--- src/rtl/mips32_fetch_unit.sv ---
// mips32_fetch_unit: instruction-fetch stage of the mips32 core.
// Owns the PC and a synchronous-read instruction memory. Fetched words go
// into a 2-entry {pc, instr} FIFO that feeds decode over valid/ready.
// Execute can redirect the PC; a redirect flushes everything in flight.
// Optional feature macro: MIPS32_FETCH_PERF_EN adds a 32-bit fetch_count
// output that counts completed decode handshakes.
module mips32_fetch_unit #(
  parameter logic [31:0] RESET_PC   = 32'h0000_0000,
  parameter int          IMEM_DEPTH = 32,
  parameter int          IMEM_AW    = 5
) (
  input  logic        clk,
  input  logic        rst,
  input  logic        redirect_valid,
  input  logic [31:0] redirect_pc,
  output logic        out_valid,
  input  logic        out_ready,
  output logic [31:0] out_pc,
  output logic [31:0] out_instr
`ifdef MIPS32_FETCH_PERF_EN
  ,
  output logic [31:0] fetch_count
`endif
);

  // Instruction storage; contents are loaded from outside, there is no write port.
  logic [31:0] instructions [0:IMEM_DEPTH-1];

  logic [31:0] fetch_pc_q, fetch_pc_d;
  logic        inflight_q, inflight_d;
  logic [31:0] inflight_pc_q, inflight_pc_d;
  logic [31:0] rdata_q;
  logic [1:0]  count_q, count_d;
  logic [31:0] pc0_q, pc0_d, instr0_q, instr0_d;
  logic [31:0] pc1_q, pc1_d, instr1_q, instr1_d;

  logic        pop;
  logic        push;
  logic        issue;
  logic [2:0]  occupancy;
  logic [1:0]  count_after_pop;

  // Handshake and issue decision: only issue when the returning word is sure to fit.
  always_comb begin
    pop       = (count_q != 2'd0) & out_ready;
    push      = inflight_q;
    occupancy = {1'b0, count_q} + {2'b00, inflight_q} - {2'b00, pop};
    issue     = (occupancy < 3'd2);
  end

  // Next state for the FIFO (pop first, then append) and the fetch pointer.
  always_comb begin
    fetch_pc_d      = fetch_pc_q;
    inflight_d      = 1'b0;
    inflight_pc_d   = inflight_pc_q;
    pc0_d           = pc0_q;
    instr0_d        = instr0_q;
    pc1_d           = pc1_q;
    instr1_d        = instr1_q;
    count_after_pop = count_q;

    if (pop) begin
      pc0_d           = pc1_q;
      instr0_d        = instr1_q;
      count_after_pop = count_q - 2'd1;
    end

    count_d = count_after_pop;
    if (push) begin
      if (count_after_pop == 2'd0) begin
        pc0_d    = inflight_pc_q;
        instr0_d = rdata_q;
      end else begin
        pc1_d    = inflight_pc_q;
        instr1_d = rdata_q;
      end
      count_d = count_after_pop + 2'd1;
    end

    if (issue) begin
      fetch_pc_d    = fetch_pc_q + 32'd4;
      inflight_d    = 1'b1;
      inflight_pc_d = fetch_pc_q;
    end

    // A redirect drops the FIFO and the pending read; the target issues next cycle.
    if (redirect_valid) begin
      count_d    = 2'd0;
      inflight_d = 1'b0;
      fetch_pc_d = redirect_pc & 32'hFFFF_FFFC;
    end
  end

  // State register with synchronous reset.
  always_ff @(posedge clk) begin
    if (rst) begin
      fetch_pc_q    <= RESET_PC;
      inflight_q    <= 1'b0;
      inflight_pc_q <= 32'd0;
      count_q       <= 2'd0;
      pc0_q         <= 32'd0;
      instr0_q      <= 32'd0;
      pc1_q         <= 32'd0;
      instr1_q      <= 32'd0;
    end else begin
      fetch_pc_q    <= fetch_pc_d;
      inflight_q    <= inflight_d;
      inflight_pc_q <= inflight_pc_d;
      count_q       <= count_d;
      pc0_q         <= pc0_d;
      instr0_q      <= instr0_d;
      pc1_q         <= pc1_d;
      instr1_q      <= instr1_d;
    end
  end

  // Synchronous memory read of the current fetch address; only used when issued.
  always_ff @(posedge clk) begin
    rdata_q <= instructions[fetch_pc_q[IMEM_AW+1:2]];
  end

  // Outputs come from the FIFO head and are forced to zero when it is empty.
  always_comb begin
    out_valid = (count_q != 2'd0);
    out_pc    = out_valid ? pc0_q : 32'd0;
    out_instr = out_valid ? instr0_q : 32'd0;
  end

`ifdef MIPS32_FETCH_PERF_EN
  logic [31:0] fetch_count_q;

  // Completed-handshake counter; survives redirects, cleared only by reset.
  always_ff @(posedge clk) begin
    if (rst) begin
      fetch_count_q <= 32'd0;
    end else if (pop) begin
      fetch_count_q <= fetch_count_q + 32'd1;
    end
  end

  assign fetch_count = fetch_count_q;
`endif

endmodule

--- config.mk ---
export PLATFORM = asap7
export DESIGN_NAME = mips32_fetch_unit
export DESIGN_NICKNAME = d
export VERILOG_FILES = /design/src/rtl/mips32_fetch_unit.sv
export SDC_FILE = /design/constraint.sdc
export NUM_CORES = 1
export LEC_CHECK = 0
export ABC_CLOCK_PERIOD_IN_PS = 190
export BUFFER_PORTS_ARGS = -buffer_cell BUFx2_ASAP7_75t_R
export CAP_MARGIN = 30
export CORE_ASPECT_RATIO = 1.75
export CORE_MARGIN = 1.2
export CORE_UTILIZATION = 53
export CORNER = BC
export DETAILED_ROUTE_END_ITERATION = 8
export PLACE_DENSITY = 0.85
export SLEW_MARGIN = 5
export SYNTH_ARGS = -nofsm -noshare
export SYNTH_HDL_FRONTEND = slang
export SYNTH_SLANG_ARGS = --single-unit
--- constraint.sdc ---
# times in ps, capacitances in fF
create_clock -name clk -period 190 [get_ports clk]
set_input_delay 9.5 -clock clk [delete_from_list [all_inputs] [get_ports clk]]
set_output_delay 9.5 -clock clk [all_outputs]
set_load 0.5 [all_outputs]
==> results of run 1 <==
[metrics by stage]
stage	cells	worst slack (ps)	hold WS (ps)	setup TNS [ps]
2_1_floorplan	794	-24.4	21.4	-197
3_3_place_gp	1023	-14.8	32.4	-98.1
3_5_place_dp	1023	-17.3	33.6	-126
4_1_cts	1150	-13.8	0.141	-122
5_1_grt	1163	-16.5	0.995	-691
6_report	1163	-13.3	1.22	-267
[what timing repair did]
item / in CTS / in global routing
endpoints found under the hold margin: 32 / 1
pin swaps: 12 / 15
setup endpoints to repair: 79 / 112
cloned: 2 / 6
setup buffers: 4 / 6
hold buffers: 89 / 1
resized for setup: 10 / 72
[worst paths after layout]
kind                                  endpoint  slack (ps)  cells past startpoint
worst max-delay path            fetch_pc_q[29]         -13                      6
worst min-delay path            fetch_pc_q[28]           1                      5
worst max register to register  fetch_pc_q[29]         -13                      6
worst min register to register     instr0_q[0]          39                      1
[cell type report]
class                   count  area (µm²)
flip-flops and latches    157        45.8
fillers                   930        58.5
clock buffers              23        4.90
well taps                 136        3.97
clock inverters             9       0.831
inverters                  39        1.74
repair buffers            278        24.4
multi-input cells         521        55.2
[flip-flops by register name, summed over array words and instances, names as in the netlist]
signal and flops:
instr0_q 32, pc0_q 32, fetch_pc_q 30, inflight_pc_q 30, pc1_q 30, count_q 2
inflight_q 1
[worst max-delay path, cell delays in order (launching register included)]
cell,delay (ps)
DFFHQNx1,39
OR4x2,40
BUFx6f,17
OR3x2,33
OR4x1,33
NAND2x1,11
AO32x1,18
[cells in the final DEF (no fill, tap or decap), drive strengths merged]
master,n
AND2,11
AND3,40
AND5,1
AO21,3
AO22,17
AO221,31
AO32,17
AOI21,34
AOI211,1
BUF,301
DFFHQN,157
INV,48
NAND2,67
NOR2,118
NOR3,1
OA21,16
OA211,60
OAI21,11
OR2,10
OR3,50
OR4,19
OR5,2
XNOR2,2
XOR2,10
[power groups by stage]
| stage | Sequential (µW) | Clock (µW) | Combinational, µW |
|---|---|---|---|
| 2_1_floorplan | 1360 | 0 | 199 |
| 3_3_place_gp | 1360 | 0 | 253 |
| 3_5_place_dp | 1360 | 0 | 255 |
| 4_1_cts | 1320 | 1280 | 301 |
| 5_1_grt | 1320 | 1320 | 331 |
| 6_report | 1320 | 1270 | 318 |
[cell families (layout without fill, tap and decap cells)]
group / count (synthesis) / in the layout / share of synthesized area (%)
AO/OA/AOI/OAI: 189 / 190 / 21.5
XOR/XNOR: 12 / 12 / 1.81
AND/OR/NAND/NOR: 319 / 319 / 26.7
buffers and inverters: 117 / 349 / 7.01
flip-flops: 157 / 157 / 43.0
[per-layer routing]
metal	up-vias	wire [µm]
M2	4335	758
M4	65	172
M1	3219	-
M6	0	0
M3	479	1230
M5	0	57
M7	-	0
==> results.yml, run 1 <==
status:
  status: "complete, but fails checks"
  violations: "setup timing"
drt:
  ant_nets: 0
  vias: 8098
  drt-wirelength-per-cell_um: 1.91
  drc_errors: 0
  vias_per_cell: 6.96
  drt-initial-drc-count: 305
  drtPass1Iterations: 4
  postRouteWirelength_mm: 2.22
critical_path:
  worst_setup_path_startpoint: "fetch_pc_q[5]"
  path_class: "flop to flop"
  critPathCaptureType: "flop"
  worstPathRequired_ps: 244
  worst_ep_arrival_time_ps: 257
  rr_startpoint: "fetch_pc_q[5]"
  worst-path-max-fanout: 7
  start_kind: "flop"
cells_and_area:
  finalInstanceArea_um2: 137
  final_layout_size_suffix_gt1_share_pct: 44.4
  postLayoutCoreUtil_pct: 70.1
  area_delta_synth_final_pct: 28.4
  n_antenna_cell: 0
  fin_nets: 1050
floorplan:
  die_y_um: 21.2
  core_um2: 195
  chipWidth_um: 13.1
  die_area_um2: 278
  io_pins: 101
  start_util_pct: 54.6
  rows: 68
power_and_ir_drop:
  power_frac_seq_pct: 45.3
  power_uw: 2910
  power.density_mw_per_mm2: 21300
  p_leak_uw: 0.0903
  p_int_uw: 2210
  switchingPower_uw: 696
  p_comb_share_pct: 10.9
  irDropWorstVdd_mv: 13.1
  clock_power_share_pct: 43.7
  swShare_pct: 23.9
yosys:
  yosysSeqAreaShare_pct: 43.0
  synth_area_leaders: "DFFHQNx1 43%, NOR2x1 9.7%, OA211x2 6.6%, NAND2x1 5.5%, BUFx2 5.3%"
  yosys_warnings: 2
  synth_area_um2: 107
  dominantRegCellSynth: "DFFHQNx1"
  async_reset_ff_share_pct: 0
  yosysTopAreaCell: "DFFHQNx1"
  syn-num-nets: 830
  synthCells: 794
  avgSynthCellArea_um2: 0.134
  synth_common_cells: "157 x DFFHQNx1, 118 x NOR2x1, 77 x BUFx2"
  yosysMostFrequentCell: "DFFHQNx1"
  synth_cell_type_count: 28
  synth_seq_cells: 157
  yosysTopAreaCellShare_pct: 43.0
timing:
  setup_viol: 46
  fin_crit_sh_pct: 107
  fin_worst_skew_ps: 4.44
  slew_headroom_pct: 68.6
  slew_violations: 0
  worst_pin_slew_ps: 101
  fmax_ghz: 4.92
  finalWorstSetupSlack_ps: -13.3
  hold_viol: 0
  finalCriticalPeriod_ps: 203
  rsz0062_at_grt: "true"
global_route:
  grtUsagem3_pct: 20.9
  first_global_vias: 7494
  grt_pass1_wl_mm: 3.48
  grt_busiest_layer: "M3"
  gr-total-overflow: 0
  m4_usage_pct: 2.23
  grt.m2_usage_pct: 18.6
  grt_start_max_net_pins: 72
  grt_usage_pct: 9.23
clock_network:
  cts_inserted_buffers: 17
  insertion_delay_ps: 63
  root_buffer: "BUFx4"
  path_clk_slew_ps: 14
  tritoncts: "built"
  htreeDepth: 4
  cts_buffer_depth: 2
  cts.sinks: 157
placement:
  numPortBuffers: 98
  routabilityCongestion: 0.540
  dp_hpwl_mm: 1.49
  dpl-instance-area_um2: 119
run:
  cap_violations: 0
worst_hold_path:
  min-delay-start: "rst"
  hp-class: "input pin to flop"
No activity file was read; power rests on OpenSTA's default activity.
==> inputs of run 2 (changes only) <==
--- a/config.mk
+++ b/config.mk
@@ -13,6 +13,7 @@
 export CORE_UTILIZATION = 53
 export CORNER = BC
 export DETAILED_ROUTE_END_ITERATION = 8
+export HOLD_SLACK_MARGIN = 2.0
 export PLACE_DENSITY = 0.85
 export SLEW_MARGIN = 5
 export SYNTH_ARGS = -nofsm -noshare
==> results.yml, run 2 (synthesis results as in run 1) <==
status:
  status: "complete, but fails checks"
  violations: "setup timing"
timing:
  fin_crit_sh_pct: 107
  finalCriticalPeriod_ps: 203
  fmax_ghz: 4.93
  slew_headroom_pct: 69.0
  fin_worst_skew_ps: 4.17
  rsz0062_at_grt: "true"
  hold_viol: 0
  worst_pin_slew_ps: 99.3
  setup_viol: 46
  hold_ws_ps: 4.81
  slew_violations: 0
  finalWorstSetupSlack_ps: -12.8
power_and_ir_drop:
  p_leak_uw: 0.0904
  power_uw: 2910
  swShare_pct: 23.9
  clock_power_share_pct: 43.7
  p_comb_share_pct: 11.0
  irDropWorstVdd_mv: 13.1
  power_frac_seq_pct: 45.3
  p_int_uw: 2220
  switchingPower_uw: 698
  power.density_mw_per_mm2: 21300
floorplan:
  start_util_pct: 54.6
  chipWidth_um: 13.1
  rows: 68
  core_um2: 195
  die_y_um: 21.2
  die_area_um2: 278
  io_pins: 101
cells_and_area:
  largestRegisters: "instr0_q (32), pc0_q (32)"
  final_layout_size_suffix_gt1_share_pct: 44.6
  fill_cells: 929
  n_antenna_cell: 0
  finalInstanceArea_um2: 137
  fin_nets: 1053
  area_delta_synth_final_pct: 28.6
  most-common-layout-cells: "166 x BUFx2, 156 x DFFHQNx1, 93 x NOR2x1"
  layout_commonest_cell: "BUFx2"
critical_path:
  worst-path-max-fanout: 7
  cpPeakStageDelay_ps: 40
  crit_chain: "OR4x2, BUFx6f, OR3x2, OR4x1, NAND2x1, AO32x1"
  critPathSlowestCell: "OR4x2"
  worstPathRequired_ps: 244
  start_kind: "flop"
  worst_ep_arrival_time_ps: 257
  reg2regPathDepth: 6
  path_class: "flop to flop"
  rr_startpoint: "fetch_pc_q[5]"
  critPathCaptureType: "flop"
  rrSetupSlack_ps: -13
  timing.rr.end: "fetch_pc_q[29]"
drt:
  wl_m3_mm: 1.23
  drc_errors: 0
  vias: 8106
  m2_length_um: 766
  wl_m4_um: 172
  vias_per_cell: 6.95
  drt-wirelength-per-cell_um: 1.91
  postRouteWirelength_mm: 2.23
  ant_nets: 0
  drtPass1Iterations: 4
  drt-initial-drc-count: 284
worst_hold_path:
  min-delay-start: "redirect_pc[30]"
  worstHoldEndpoint: "fetch_pc_q[30]"
  hold_depth: 5
  hp-class: "input pin to flop"
placement:
  routabilityCongestion: 0.540
  numPortBuffers: 98
  dpl-instance-area_um2: 119
  dp_hpwl_mm: 1.49
global_route:
  first_global_vias: 7521
  grt_start_max_net_pins: 72
  grt_usage_pct: 9.26
  gr-total-overflow: 0
  grt_pass1_wl_mm: 3.49
clock_network:
  tritoncts: "built"
  htreeDepth: 4
  cts_inserted_buffers: 17
  path_clk_slew_ps: 13
  cts.sinks: 157
  cts_buffer_depth: 2
  root_buffer: "BUFx4"
  insertion_delay_ps: 63
run:
  cap_violations: 0
## run 2: layout make-up
type / count / area, µm² / share of cell area, %
clock buffers: 23 / 4.90 / 3.57
inverters: 39 / 1.74 / 1.27
clock inverters: 9 / 0.831 / 0.606
multi-input cells: 521 / 55.2 / 40.2
repair buffers: 281 / 24.7 / 18.0
flip-flops and latches: 157 / 45.8 / 33.4
well taps: 136 / 3.97 / 2.89
## run 2: metal layers
| layer | track usage [%] | vias to the layer above | share of wire [%] |
|---|---|---|---|
| M1 | - | 3225 | - |
| M2 | 18.6 | 4321 | 34 |
| M3 | 21.0 | 488 | 55 |
| M4 | 2.25 | 72 | 7.7 |
| M5 | 2.58 | 0 | 2.6 |
| M6 | 0 | 0 | 0 |
| M7 | 0 | - | 0 |
## run 2: timing repair
item / in CTS / in global routing
hold endpoints to repair: 32 / 0
setup endpoints to repair: 79 / 112
gates cloned: 2 / 6
setup buffers: 4 / 6
resized for setup: 10 / 72
pin swaps: 12 / 15
hold buffers: 93 / 0
## run 2: critical path: cells and delay by family (launching register included)
family,cells,cell delay [ps]
and+or+nand+nor,4,118
DFF,1,38
AOI/OAI and AO/OA,1,18
buffers and inverters,1,17
## run 2: metrics by stage
step	util, %	std cells	setup TNS, ps	setup WS [ps]
global placement	61.1	1023	-98.1	-14.8
floorplan	-	794	-197	-24.4
CTS	68.1	1154	-122	-13.8
finish	70.2	1166	-259	-12.8
global route	70.2	1166	-691	-16.5
detailed placement	61.1	1023	-126	-17.3
## run 2: how the worst max path moves through the flow
| stage | from | end | slack [ps] | depth (start not counted) |
|---|---|---|---|---|
| 2_1_floorplan | fetch_pc_q[2] | fetch_pc_q[22] | -24 | 6 |
| 3_3_place_gp | fetch_pc_q[5] | fetch_pc_q[31] | -15 | 5 |
| 3_5_place_dp | fetch_pc_q[4] | fetch_pc_q[27] | -17 | 5 |
| 4_1_cts | fetch_pc_q[3] | fetch_pc_q[27] | -14 | 5 |
| 5_1_grt | count_q[1] | out_pc[25] | -16 | 5 |
| 6_report | fetch_pc_q[5] | fetch_pc_q[29] | -13 | 6 |
## run 2: power by group through the flow
stage / Combinational (µW) / Clock [µW] / Sequential (µW)
2_1_floorplan: 199 / 0 / 1360
3_3_place_gp: 253 / 0 / 1360
3_5_place_dp: 255 / 0 / 1360
4_1_cts: 303 / 1280 / 1320
5_1_grt: 332 / 1320 / 1320
6_report: 320 / 1270 / 1320
